==> config.mk <==
export PLATFORM = ihp-sg13g2
export DESIGN_NAME = dist_mem_responder
export DESIGN_NICKNAME = d
export VERILOG_FILES = /design/src/rtl/dist_mem_responder.sv
export SDC_FILE = /design/constraint.sdc
export NUM_CORES = 1
export LEC_CHECK = 0
export ABC_CLOCK_PERIOD_IN_PS = 1300
export BUFFER_PORTS_ARGS = -buffer_cell sg13g2_buf_4
export CAP_MARGIN = 20
export CORE_MARGIN = 18
export CORE_UTILIZATION = 45
export CTS_BUF_LIST = sg13g2_buf_8
export DETAILED_ROUTE_END_ITERATION = 10
export PLACE_DENSITY_LB_ADDON = 0.15
export REMOVE_ABC_BUFFERS = 1
export SETUP_SLACK_MARGIN = 0.05
export SLEW_MARGIN = 20
export SYNTH_ARGS = -nofsm -noshare
export SYNTH_HDL_FRONTEND = slang
export SYNTH_SLANG_ARGS = --single-unit
==> constraint.sdc <==
create_clock -name clk -period 1.3 [get_ports clk]
set_clock_uncertainty 0.1 [all_clocks]
set_input_delay 0.065 -clock clk [delete_from_list [all_inputs] [get_ports clk]]
set_output_delay 0.065 -clock clk [all_outputs]
set_load 0.01 [all_outputs]
==> src/rtl/dist_mem_responder.sv <==
// dist_mem_responder: memory-side responder for the CPU distribution port.
// Moves one 256-bit distribution (8 x 32-bit words) against a word-wide RAM,
// one word per cycle, and holds clk_stall high until the transfer completes.
// Optional build macro: DIST_BOUNDS_CHECK_EN. When it is defined, a transfer
// whose last word would fall past the top of the RAM performs no RAM access
// and sets err. When it is undefined, word addresses wrap modulo RAM depth.
module dist_mem_responder #(
    parameter int WORD_ADDR_W = 10,
    parameter int RAM_RD_LAT  = 1
) (
    input  logic                   clk,
    input  logic                   reset_n,
    input  logic [31:0]            addr,
    input  logic                   DMemRead,
    input  logic                   DMemWrite,
    input  logic [255:0]           dist_in,
    output logic [255:0]           dist_out,
    output logic                   clk_stall,
    output logic [WORD_ADDR_W-1:0] mem_addr,
    output logic [31:0]            mem_wdata,
    output logic                   mem_we,
    input  logic [31:0]            mem_rdata,
    output logic                   err
);

    // The capture schedule below assumes read data one cycle after the address.
    generate
        if (RAM_RD_LAT != 1) begin : g_bad_rd_lat
            $error("dist_mem_responder: only RAM_RD_LAT == 1 is supported");
        end
    endgenerate

    typedef enum logic [2:0] {
        IDLE  = 3'd0,
        READ  = 3'd1,
        DRAIN = 3'd2,
        WRITE = 3'd3,
        DONE  = 3'd4
    } state_t;

    state_t                 state;
    state_t                 state_nxt;
    logic [2:0]             idx;
    logic [WORD_ADDR_W-1:0] base;
    logic [255:0]           wbuf;
    logic                   oob;

    logic                   req;
    logic [WORD_ADDR_W-1:0] req_base;
    logic                   req_oob;
    logic [31:0]            rd_word;

    // Only addr[WORD_ADDR_W+4:5] selects the base; the rest is don't-care.
    logic unused_addr;
    assign unused_addr = ^addr;

    assign req      = DMemRead | DMemWrite;
    assign req_base = addr[WORD_ADDR_W+4:5];

`ifdef DIST_BOUNDS_CHECK_EN
    // Carry out of base+7 means the last word lies beyond the top of the RAM.
    logic [WORD_ADDR_W:0] req_last;
    assign req_last = {1'b0, req_base} + (WORD_ADDR_W + 1)'(7);
    assign req_oob  = req_last[WORD_ADDR_W];
`else
    assign req_oob  = 1'b0;
`endif

    // An out-of-range read returns zeros instead of whatever the RAM holds.
    assign rd_word = oob ? 32'd0 : mem_rdata;

    // State register.
    always_ff @(posedge clk or negedge reset_n) begin
        if (!reset_n) begin
            state <= IDLE;
        end else begin
            // NOTE: sequential state uses <= so every flop samples pre-edge values.
            state <= state_nxt;
        end
    end

    // Transfer context, word index, read capture and sticky error flag.
    always_ff @(posedge clk or negedge reset_n) begin
        if (!reset_n) begin
            idx      <= 3'd0;
            base     <= '0;
            // NOTE: the 256-bit buffers are plain flops, not a RAM, so they take
            // the async reset like everything else and never expose stale data.
            wbuf     <= '0;
            oob      <= 1'b0;
            dist_out <= '0;
            err      <= 1'b0;
        end else begin
            case (state)
                IDLE: begin
                    if (req) begin
                        base <= req_base;
                        wbuf <= dist_in;
                        oob  <= req_oob;
                        idx  <= 3'd0;
                        if ((DMemRead && DMemWrite) || req_oob) begin
                            err <= 1'b1;
                        end
                    end
                end
                READ: begin
                    // Data for word idx-1 arrives while word idx is addressed.
                    if (idx != 3'd0) begin
                        dist_out[{idx - 3'd1, 5'd0} +: 32] <= rd_word;
                    end
                    idx <= idx + 3'd1;
                end
                DRAIN: begin
                    dist_out[255:224] <= rd_word;
                end
                WRITE: begin
                    idx <= idx + 3'd1;
                end
                default: begin
                end
            endcase
        end
    end

    // Next-state decode and RAM/stall outputs.
    always_comb begin
        // NOTE: every output gets a default first so no path can infer a latch.
        state_nxt = state;
        clk_stall = 1'b0;
        mem_we    = 1'b0;
        mem_addr  = '0;
        mem_wdata = 32'd0;
        case (state)
            IDLE: begin
                // Raised combinationally so the CPU clock is held before its next edge.
                clk_stall = req;
                if (req) begin
                    state_nxt = DMemWrite ? WRITE : READ;
                end
            end
            READ: begin
                clk_stall = 1'b1;
                mem_addr  = base + WORD_ADDR_W'(idx);
                if (idx == 3'd7) begin
                    state_nxt = DRAIN;
                end
            end
            DRAIN: begin
                clk_stall = 1'b1;
                state_nxt = DONE;
            end
            WRITE: begin
                clk_stall = 1'b1;
                mem_we    = ~oob;
                mem_addr  = base + WORD_ADDR_W'(idx);
                mem_wdata = wbuf[{idx, 5'd0} +: 32];
                if (idx == 3'd7) begin
                    state_nxt = DONE;
                end
            end
            DONE: begin
                // One unstalled cycle lets the CPU advance; requests are ignored.
                state_nxt = IDLE;
            end
            default: begin
                state_nxt = IDLE;
            end
        endcase
    end

endmodule

======== After elaboration in Yosys (flattened, before gate mapping) ========
Cells that the tools add are included.
storage, ports and cells
  register bits after elaboration ......... 529
  latch bits .............................. 0
  memory bits (writable) .................. 0
  memory bits (read-only) ................. 0
  output and inout bits ................... 301
  word-level logic and storage cells ...... 50
  memories ................................ 0
cells by class
  add/subtract/negate cells ............... 4
  multipliers ............................. 0
  divide/modulo/power cells ............... 0
  $lt $le $gt $ge ......................... 0
  eq/ne operators ......................... 8
  shift operators ......................... 3
  mux-type cells .......................... 14
  bitwise operators ....................... 1
  reductions and logical operators ........ 13
operators by type and width
  operator                     number
  $bwmux W256                  1
  $mux W256                    1
  $shift A32 B10 Y256 const A  1
  $shiftx A256 B9 Y32          1
  $shiftx A32 B10 Y256         1
  $pmux W32 S2                 1
  $mux W32                     1
  $mux W3                      4
  $pmux W3 S4                  1
  $add A10 B3 Y10              1
  $mux W10                     1
  $neg A8 Y10                  1
  $ne A2 B2 Y1 const B         4
  $reduce_and A2 Y1            4
  $eq A3 B2 Y1 const B         2
  $pmux W3 S2                  1
  $reduce_and A3 Y1            2
  $reduce_bool A2 Y1           2
  $add A3 B1 Y3 const B        1
  $eq A3 B1 Y1 const B         1
  $eq A3 B3 Y1 const B         1
  $logic_not A3 Y1             1
  $reduce_bool A3 Y1           1
  $reduce_or A3 Y1             1
  7 further kinds              7

======== Depth between registers and ports, before layout ========
Gate-level depths: netlist (run 1).
  depth in word-level cells ............... 6
  depth in mapped cells ................... 9
  depth with buffers taken out ............ 4

======== Least setup slack after synthesis (run 1) ========
Ideal clock, no wire load.
  path kind ............................... register -> register
  start point ............................. register state[0]
  end point ............................... register dist_out[192]
  library setup time ...................... 0.122 ns
  data arrival time ....................... 1.116 ns
  data required time ...................... 1.078 ns
  path slack .............................. -0.038 ns
  stages on the path, launching flop included .. 10
  period minus slack after synthesis ...... 1.338 ns
  path through ............................ dfrbpq_1 > buf_16 > nor2b_2 > buf_8 > and3_2 > buf_8 > nor2b_2 > buf_8 > buf_8 > mux2_1
between the ends
  cells in the longest elaborated chain, start to end .. 2
RTL lines
  item                           line  RTL
  start, declared                41    state_t state;
  start signal, assigned         78    state <= state_nxt;
  $eq A3 B1 Y1                   94    case (state)
  $reduce_and A2 Y1 (no line)    -
  end signal, assigned by index  109   dist_out[{idx - 3'd1, 5'd0} +: 32] <= rd_word;
  end, declared                  17    output logic [255:0] dist_out,
Every way passes these cells.
A chain may end at the register's enable or synchronous reset.

======== Worst setup path in the final report (run 1) ========
  start point ............................. register idx[0]
  end point ............................... output mem_wdata[15]
between the ends
  cells in the longest elaborated chain, start to end .. 2
RTL lines
  item                    line  RTL
  start, declared         43    logic [2:0] idx;
  start signal, assigned  111   idx <= idx + 3'd1;
  start signal, assigned  117   idx <= idx + 3'd1;
  $shiftx A256 B9 Y32     156   mem_wdata = wbuf[{idx, 5'd0} +: 32];
  $mux W32                133   case (state)
  end, declared           20    output logic [31:0] mem_wdata,
Every way passes these cells.

==> results of run 1 <==
## cells by family (layout without fill, tap and decap cells)
kind of cell / count (synthesis) / in the layout
multiplexers: 590 / 590
flip-flops: 529 / 529
buffers and inverters: 147 / 1372
AND/OR/NAND/NOR: 126 / 126
AO/OA/AOI/OAI: 49 / 49
XOR/XNOR: 6 / 6
## cell usage in the layout (no fill, tap or decap), drive strengths merged, types with 3 or more instances in the layout
cell type / count
nand3: 5
nand2: 44
nor2: 15
mux4: 64
and2: 5
a21oi: 38
dfrbpq: 529
buf: 1065
nor3: 3
nor2b: 3
nand4: 4
a21o: 3
inv: 6
mux2: 526
o21ai: 6
xnor2: 5
nand2b: 37
dlygate4sd3: 301
## repair_timing
action	CTS	global route
resized for setup	240	202
setup buffers	31	49
setup endpoints to repair	346	524
hold buffers	301	0
endpoints found under the hold margin	528	0
pin swaps	32	36
## worst max-delay path, stage by stage, from the launching register on
cell	delay (ns)
dfrbpq_2	0.23
buf_16	0.11
buf_16	0.09
buf_8	0.07
mux4_1	0.22
nand2_2	0.08
a21oi_2	0.11
buf_8	0.10
## cells in the mapped netlist (all sizes together)
| library cell | count |
|---|---|
| nand4 | 4 |
| nand2 | 44 |
| or3 | 2 |
| xnor2 | 5 |
| a21oi | 38 |
| xor2 | 1 |
| o21ai | 6 |
| inv | 4 |
| nand3b | 2 |
| or4 | 1 |
| and2 | 5 |
| a221oi | 1 |
| and4 | 1 |
| nor2 | 15 |
| nor4 | 1 |
| dfrbpq | 529 |
| nand3 | 5 |
| or2 | 1 |
| mux4 | 64 |
| buf | 143 |
| a22oi | 1 |
| and3 | 2 |
| nand2b | 37 |
| nor2b | 3 |
| nor3 | 3 |
| a21o | 3 |
| mux2 | 526 |
## final cells by class
class | instances | area share (%)
inverters | 4 | 0.0543
multi-input cells | 771 | 22.0
clock inverters | 2 | 0.0372
repair buffers | 1269 | 33.5
clock buffers | 97 | 3.60
flip-flops and latches | 529 | 40.8
## registers in the layout, indices dropped and copies added, names as in the netlist
signal,count
base,10
dist_out,256
err,1
idx,3
state,3
wbuf,256
## stage by stage
step	TNS [ns]	util (%)	worst slack (ns)	cell area [um^2]	total power, W
after detailed placement	-2.15	57.1	-0.174	51700	0.0594
final	-8.12	70.2	-0.252	63500	0.0751
after floorplan	-5164.14	-	-17.10	39600	0.0409
after global placement	-0.475	57.1	-0.113	51600	0.0590
after global routing	-20.12	70.2	-0.382	63500	0.0778
after CTS	-10.50	67.5	-0.290	61000	0.0721
## power by group through the flow
stage	clock network [W]	logic, W	registers (W)
floorplan	0	0.00875	0.0321
global placement	0	0.0224	0.0366
detailed placement	0	0.0227	0.0367
CTS	0.00971	0.0258	0.0366
global route	0.0103	0.0303	0.0373
finish	0.00968	0.0288	0.0366
## per-layer routing
layer   global-route usage, %  wire length (um)
Metal5                      0                 0
Metal4                  0.292              2000
Metal2                   26.7             54100
Metal3                   19.7             50300
## worst max-delay path by stage
stage / to / cells past startpoint / slack (ns) / startpoint
2_1_floorplan: base[0] / 2 / -17.10 / state[1]
3_3_place_gp: mem_wdata[3] / 6 / -0.11 / idx[0]
3_5_place_dp: wbuf[20] / 6 / -0.17 / state[0]
4_1_cts: mem_wdata[0] / 7 / -0.29 / idx[0]
5_1_grt: mem_wdata[15] / 7 / -0.38 / idx[0]
6_report: mem_wdata[15] / 7 / -0.25 / idx[0]
==> flow_summary.json, run 1 <==
{
  "p_leak_nw": 2500,
  "fin_hold_ws_ns": 0.170,
  "path_max_fanout": 7,
  "filler_cell_count": 3369,
  "viasPerCell": 5.96,
  "finalHoldViolations": 0,
  "fin_nets": 2983,
  "final-max-slew-violation-count": 0,
  "drive_gt1_share_pct": 38.4,
  "swShare_pct": 22.7,
  "synth_compound_area_share_pct": 1.12,
  "powerDensity_nw_per_um2": 1180,
  "die_w_um": 339,
  "routabilityCongestion": 0.605,
  "worstSetupPathType": "flip-flop to output port",
  "drc": 0,
  "ant_nets": 0,
  "grt_pass1_vias": 17700,
  "reg2reg_depth": 7,
  "grt-ovfl-total": 0,
  "ys_warn_count": 1,
  "maxCapViolations": 0,
  "p_seq_share_pct": 48.8,
  "synth_area_leaders": "dfrbpq_1 (63%), mux2_1 (23%), mux4_1 (5.9%)",
  "drv_fanout": 1,
  "hpwl_mm": 77.4,
  "path_clk_slew_ns": 0.03,
  "hold_depth": 3,
  "start_util_pct": 45.7,
  "antenna_cells": 0,
  "r2r-end": "dist_out[217]",
  "synth_largest_area_cell": "dfrbpq_1",
  "clockPowerShare_pct": 12.9,
  "cp-end-kind": "output port",
  "wl_mm": 106,
  "drtIter0Drc": 785,
  "hold_path_end": "wbuf[34]",
  "synth_cell_types": 34,
  "min_period_over_period_pct": 119,
  "setup_ws_ns": -0.252,
  "drtPass1Iterations": 4,
  "clock_latency_ns": 0.37,
  "cts_tree": "built",
  "drt-wirelength-per-cell_um": 39.8,
  "numPortBuffers": 602,
  "rsz0062_at_grt": "true",
  "grt_pass1_wl_mm": 150,
  "cts_root_buf": "buf_8",
  "synth_seq_cells": 529,
  "maxSlewHeadroom_pct": 89.1,
  "p_sw_w": 0.0171,
  "cts_buffers": 84,
  "hp-class": "input port to flip-flop",
  "antenna_found_initial": 0,
  "syn_inst": 1447,
  "vdd.ir_drop.worst_mv": 21.2,
  "r2r_start": "state[0]",
  "critPathArrivalTime_ns": 1.39,
  "violations": "max-fanout violations, negative setup slack",
  "synthMuxAreaShare_pct": 29.0,
  "vias": 15900,
  "critPathRequiredTime_ns": 1.13,
  "yosys.area.top_type_share_pct": 62.6,
  "grt.total_usage_pct": 11.5,
  "r2r_setup_slack_ns": 0.01,
  "worstMarginPinSlew_ns": 0.273,
  "fp.dieH_um": 339,
  "fin_crit_ns": 1.55,
  "hp-start": "dist_in[34]",
  "syn_area_um2": 41400,
  "syn_area_per_cell_um2": 28.6,
  "num_rows": 79,
  "ys_seq_area_share_pct": 62.6,
  "status": "finished with violations",
  "synth-xor-area-share_pct": 0.211,
  "finalSetupViolCount": 42,
  "synth_simple_gate_area_share_pct": 2.64,
  "fmax_ghz": 0.644,
  "stdcell_count": 2672,
  "synth_comb_area_leader": "multiplexers",
  "nWellTaps": 0,
  "coreArea_um2": 90400,
  "clockBufferDepth": 3,
  "clock_sinks": 529,
  "io_pins": 625,
  "worst_setup_path_start_kind": "flip-flop",
  "htree_levels": 4,
  "combPwrFrac_pct": 38.3,
  "die_area_um2": 115000,
  "dp.cells": 2202,
  "power.internal_w": 0.0580,
  "syn_to_final_growth_pct": 53.4,
  "seqCellArea_um2": 25900,
  "multi_input_area_um2": 14000,
  "grt_max_degree": 17
}
(Power assumes the default switching activity.)
==> run 2, diff against run 1 <==
--- a/config.mk
+++ b/config.mk
@@ -6,13 +6,14 @@
 export NUM_CORES = 1
 export LEC_CHECK = 0
 export ABC_CLOCK_PERIOD_IN_PS = 1300
-export BUFFER_PORTS_ARGS = -buffer_cell sg13g2_buf_4
 export CAP_MARGIN = 20
 export CORE_MARGIN = 18
 export CORE_UTILIZATION = 45
 export CTS_BUF_LIST = sg13g2_buf_8
 export DETAILED_ROUTE_END_ITERATION = 10
-export PLACE_DENSITY_LB_ADDON = 0.15
+export DONT_BUFFER_PORTS = 1
+export GPL_TIMING_DRIVEN = 0
+export PLACE_DENSITY = 0.72
 export REMOVE_ABC_BUFFERS = 1
 export SETUP_SLACK_MARGIN = 0.05
 export SLEW_MARGIN = 20
==> flow_summary.json, run 2 (synthesized netlist as in run 1, its figures left out) <==
{
  "finalSetupViolCount": 356,
  "fmax_ghz": 0.603,
  "grt_pass1_wl_mm": 141,
  "ant_nets": 0,
  "clock_sinks": 529,
  "wl_mm": 101,
  "fin_tns_setup_ns": -32.75,
  "maxSlewHeadroom_pct": 82.4,
  "fin_hold_ws_ns": -0.306,
  "nWellTaps": 0,
  "cts_tree": "built",
  "antenna_cells": 0,
  "io_pins": 625,
  "top_regs": "dist_out: 256 flops, wbuf: 256 flops, base: 10 flops",
  "coreArea_um2": 90400,
  "htree_levels": 4,
  "num_rows": 79,
  "cts_root_buf": "buf_8",
  "vias": 13800,
  "setup_ws_ns": -0.357,
  "violations": "negative hold slack, max-fanout violations, negative setup slack",
  "syn_to_final_growth_pct": 22.1,
  "powerDensity_nw_per_um2": 1320,
  "path_clk_slew_ns": 0.04,
  "grt.total_usage_pct": 11.0,
  "startpoint": "idx[1]",
  "cts_buffers": 84,
  "status": "finished with violations",
  "power.total_w": 0.0665,
  "drtPass1Iterations": 5,
  "critPathRequiredTime_ns": 1.13,
  "maxCapViolations": 0,
  "stdcell_count": 1885,
  "dpl_cell_area_um2": 40500,
  "dp.cells": 1440,
  "finalHoldViolations": 256,
  "drc": 0,
  "hp-class": "input port to async pin",
  "start_util_pct": 45.7,
  "viasPerCell": 7.32,
  "final-max-slew-violation-count": 0,
  "drt-wirelength-per-cell_um": 53.8,
  "r2r_start": "idx[1]",
  "critPathArrivalTime_ns": 1.49,
  "fp.dieH_um": 339,
  "routabilityCongestion": 0.628,
  "numPortBuffers": 0,
  "die_area_um2": 115000,
  "p_leak_nw": 3050,
  "grt-ovfl-total": 0,
  "filler_cell_count": 4021,
  "vdd.ir_drop.worst_mv": 15.1,
  "clock_latency_ns": 0.39,
  "fin_crit_ns": 1.66,
  "drive_gt1_share_pct": 15.5,
  "antenna_found_initial": 1,
  "hpwl_mm": 69.7,
  "clockBufferDepth": 3,
  "final_common_cell": "dfrbpq_1",
  "layout_common_cells": "dfrbpq_1 (524), mux2_1 (522), dlygate4sd3_1 (303)",
  "worst_setup_path_start_kind": "flip-flop",
  "cp-end-kind": "output port",
  "fin_area_um2": 50500,
  "die_w_um": 339,
  "fin_nets": 2195,
  "grt_max_degree": 506,
  "min_period_over_period_pct": 127,
  "drtIter0Drc": 1084,
  "path_max_fanout": 5,
  "rsz0062_at_grt": "true",
  "grt_pass1_vias": 14800,
  "drv_fanout": 3,
  "worstSetupPathType": "flip-flop to output port",
  "worstMarginPinSlew_ns": 0.441
}
## run 2: cell types whose count changed in the layout (fill, tap and decap cells not counted), sizes merged
cell	previous run	this run
buf	1065	277
dlygate4sd3	301	303
inv	6	5
## run 2: metrics by stage
stage                     utilization [%]  worst slack (ns)
after floorplan                         -            -17.10
after global placement               43.7            -22.53
after detailed placement             44.8             -1.08
after CTS                            54.4            -0.362
after global routing                 55.9            -0.512
final                                55.9            -0.357
## run 2: repair_timing
item                                    4_1_cts  5_1_grt
endpoints found under the hold margin       551       87
gates cloned                                  0        1
pin swaps                                    14       19
gates resized for setup                     249      139
setup buffers                                24       17
hold buffers                                302        1
endpoints found under the setup margin      565      782
## run 2: path summary, 6_finish.rpt
check                              endpoint  depth (start not counted)  slack, ns
worst max-delay path            mem_addr[4]                          9      -0.36
min in group clk                  wbuf[176]                          2       0.07
max in group asynchronous         wbuf[113]                          5       0.04
worst min register to register     state[1]                          1       0.21
worst min-delay path              wbuf[144]                          0      -0.31
worst max register to register  dist_out[2]                          8      -0.18
## run 2: metal layers
layer	routed length (um)	global-route usage (%)	vias to the layer above
Metal1	-	-	6555
Metal2	49800	25.5	6927
Metal3	49300	18.9	309
Metal4	2370	0.347	4
Metal5	28	0	-
## run 2: worst max-delay path: stages, from the launching register on
cell and delay, ns:
dfrbpq_2 0.23, buf_8 0.10, buf_16 0.07, buf_16 0.06
a22oi_1 0.07, o21ai_1 0.10, buf_2 0.12, buf_1 0.08
nand3_1 0.09, mux2_2 0.20
## run 2: layout make-up
class                   instances  area (um^2)  share of cell area [%]
flip-flops and latches        529        25900                    51.3
clock inverters                 1         5.44                  0.0108
repair buffers                481         8380                    16.6
clock buffers                  99         2340                    4.62
inverters                       4         36.3                  0.0718
multi-input cells             771        13900                    27.4
## run 2: power by group
| group | switching (W) | internal (W) |
|---|---|---|
| Sequential | 0.00528 | 0.0333 |
| Clock | 0.00424 | 0.00559 |
| Combinational | 0.00643 | 0.0116 |
==> run 3, diff against run 2 <==
--- a/config.mk
+++ b/config.mk
@@ -8,15 +8,14 @@
 export ABC_CLOCK_PERIOD_IN_PS = 1300
 export CAP_MARGIN = 20
 export CORE_MARGIN = 18
-export CORE_UTILIZATION = 45
+export CORE_UTILIZATION = 57
 export CTS_BUF_LIST = sg13g2_buf_8
 export DETAILED_ROUTE_END_ITERATION = 10
 export DONT_BUFFER_PORTS = 1
 export GPL_TIMING_DRIVEN = 0
-export PLACE_DENSITY = 0.72
+export PLACE_DENSITY = 0.87
 export REMOVE_ABC_BUFFERS = 1
 export SETUP_SLACK_MARGIN = 0.05
-export SLEW_MARGIN = 20
 export SYNTH_ARGS = -nofsm -noshare
 export SYNTH_HDL_FRONTEND = slang
 export SYNTH_SLANG_ARGS = --single-unit
==> flow_summary.json, run 3 (synthesized netlist as in run 1, its figures left out) <==
{
  "grt.total_usage_pct": 14.6,
  "fin_hold_ws_ns": -0.251,
  "path_max_fanout": 5,
  "coreArea_um2": 72100,
  "cp-end-kind": "output port",
  "critPathRequiredTime_ns": 1.13,
  "viasPerCell": 8.10,
  "fp.dieH_um": 305,
  "hp-class": "input port to async pin",
  "crit_family": "buffers and inverters",
  "swShare_pct": 26.4,
  "die_w_um": 305,
  "fin_tns_setup_ns": -49.71,
  "drive_gt1_share_pct": 19.2,
  "final_common_cell": "dfrbpq_1",
  "clock_sinks": 529,
  "nWellTaps": 0,
  "p_seq_share_pct": 54.3,
  "maxCapViolations": 0,
  "drtIter0Drc": 1656,
  "hpwl_mm": 66.9,
  "reg2reg_depth": 9,
  "die_area_um2": 93300,
  "drv_fanout": 3,
  "antenna_cells": 0,
  "violations": "negative hold slack, max-fanout violations, negative setup slack",
  "grt_max_degree": 497,
  "power.total_w": 0.0724,
  "final-max-slew-violation-count": 0,
  "cts_buffers": 84,
  "critPathSlowestCell": "dfrbpq_2",
  "r2r_setup_slack_ns": -0.18,
  "setup_ws_ns": -0.323,
  "ctsHoldBuffers": 302,
  "path_buf_inv": 3,
  "cp.depth": 6,
  "power.internal_w": 0.0533,
  "layout_common_cells": "dfrbpq_1 (523), mux2_1 (522), dlygate4sd3_1 (301)",
  "wl_metal4_mm": 8.87,
  "r2r-end": "dist_out[141]",
  "io_pins": 625,
  "clock_latency_ns": 0.35,
  "r2r_start": "state[0]",
  "wl_metal2_mm": 60.1,
  "grt_pass1_wl_mm": 151,
  "drc": 0,
  "syn_to_final_growth_pct": 31.2,
  "maxSlewHeadroom_pct": 77.5,
  "numPortBuffers": 0,
  "crit_top_cell": "buf_8",
  "path_cells": "buf_1, buf_8, buf_8, mux4_1, nand2b_1, a21oi_2",
  "cts_root_buf": "buf_8",
  "cts_tree": "built",
  "dpl_worst_slack_ns": -1.30,
  "start_util_pct": 57.3,
  "fin_crit_ns": 1.62,
  "grt_pass1_vias": 15300,
  "drtPass1Iterations": 5,
  "htree_levels": 4,
  "filler_cell_count": 2046,
  "fin_nets": 2293,
  "clockPowerShare_pct": 14.0,
  "worst_setup_path_start_kind": "flip-flop",
  "vias": 16000,
  "combPwrFrac_pct": 31.7,
  "critPathArrivalTime_ns": 1.46,
  "rsz0062_at_grt": "true",
  "vdd.ir_drop.worst_mv": 16.5,
  "drt-wirelength-per-cell_um": 61.8,
  "multi_input_area_um2": 13900,
  "ant_nets": 0,
  "p_sw_w": 0.0191,
  "status": "finished with violations",
  "fmax_ghz": 0.616,
  "worstMarginPinSlew_ns": 0.564,
  "cpPeakStageDelay_ns": 0.25,
  "antenna_found_initial": 2,
  "worstSetupPathType": "flip-flop to output port",
  "wl_metal3_mm": 53.4,
  "routabilityCongestion": 0.619,
  "powerDensity_nw_per_um2": 1330,
  "finalHoldViolations": 179,
  "clockBufferDepth": 3,
  "fin_util_pct": 75.2,
  "num_rows": 71,
  "finalSetupViolCount": 496,
  "path_clk_slew_ns": 0.04,
  "p_leak_nw": 1840,
  "seqCellArea_um2": 25900,
  "top_regs": "dist_out: 256 flops, wbuf: 256 flops, base: 10 flops",
  "min_period_over_period_pct": 125,
  "wl_mm": 122,
  "grt-ovfl-total": 0
}
==> run 3: changes by cell type in the layout (fill, tap and decap cells not counted), sizes merged <==
| cell | previous run | this run |
|---|---|---|
| dlygate4sd3 | 303 | 301 |
| buf | 277 | 374 |
| inv | 5 | 6 |
| dlygate4sd2 | 0 | 1 |
==> run 3: worst register-to-register path, stage by stage (launching register included) <==
cell and delay (ns):
dfrbpq_2 0.22, nor2b_2 0.15, buf_2 0.11, and3_2 0.18, buf_1 0.10, nand2_2 0.06
buf_8 0.11, buf_8 0.08, buf_16 0.08, mux2_1 0.16
==> run 3: stage by stage <==
step / cells / instance area (um^2)
finish: 1982 / 54300
global route: 1982 / 54300
CTS: 1890 / 50600
detailed placement: 1440 / 40500
global placement: 1304 / 39600
floorplan: 1304 / 39600
==> run 3: how the worst max path moves through the flow <==
stage | endpoint | slack [ns] | from
after floorplan | base[0] | -17.10 | state[1]
after global placement | wbuf[219] | -22.24 | state[1]
after detailed placement | dist_out[176] | -1.30 | idx[0]
after CTS | mem_wdata[20] | -0.31 | idx[0]
after global routing | mem_wdata[6] | -0.39 | idx[0]
final | mem_wdata[6] | -0.32 | idx[0]
==> run 3: layout make-up <==
class	instances	area share (%)
Clock buffer	97	4.22
Inverter	4	0.0602
Sequential cell	529	47.8
Timing Repair Buffer	579	22.2
Multi-Input combinational cell	771	25.7
Clock inverter	2	0.0435
==> run 3: repair_timing <==
action                                  in CTS  in global routing
pin swaps                                   27                 33
endpoints found under the setup margin     570                786
endpoints found under the hold margin      559                179
cloned                                       0                  1
setup buffers                               52                 94
gates resized for setup                    373                254
==> run 3: layer usage <==
metal | global-route usage (%) | part of all wire [%] | vias to the layer above
Metal5 | 0 | 0.12 | -
Metal4 | 0.819 | 7.2 | 14
Metal3 | 23.2 | 44 | 926
Metal2 | 36.0 | 49 | 8370
Metal1 | - | - | 6736
==> run 3: power by group through the flow <==
stage	Sequential, W	Combinational (W)	Clock (W)
final	0.0393	0.0230	0.0101
after floorplan	0.0321	0.00875	0
after CTS	0.0385	0.0173	0.00958
after global placement	0.0334	0.00940	0
after detailed placement	0.0385	0.0140	0
after global routing	0.0398	0.0237	0.0106
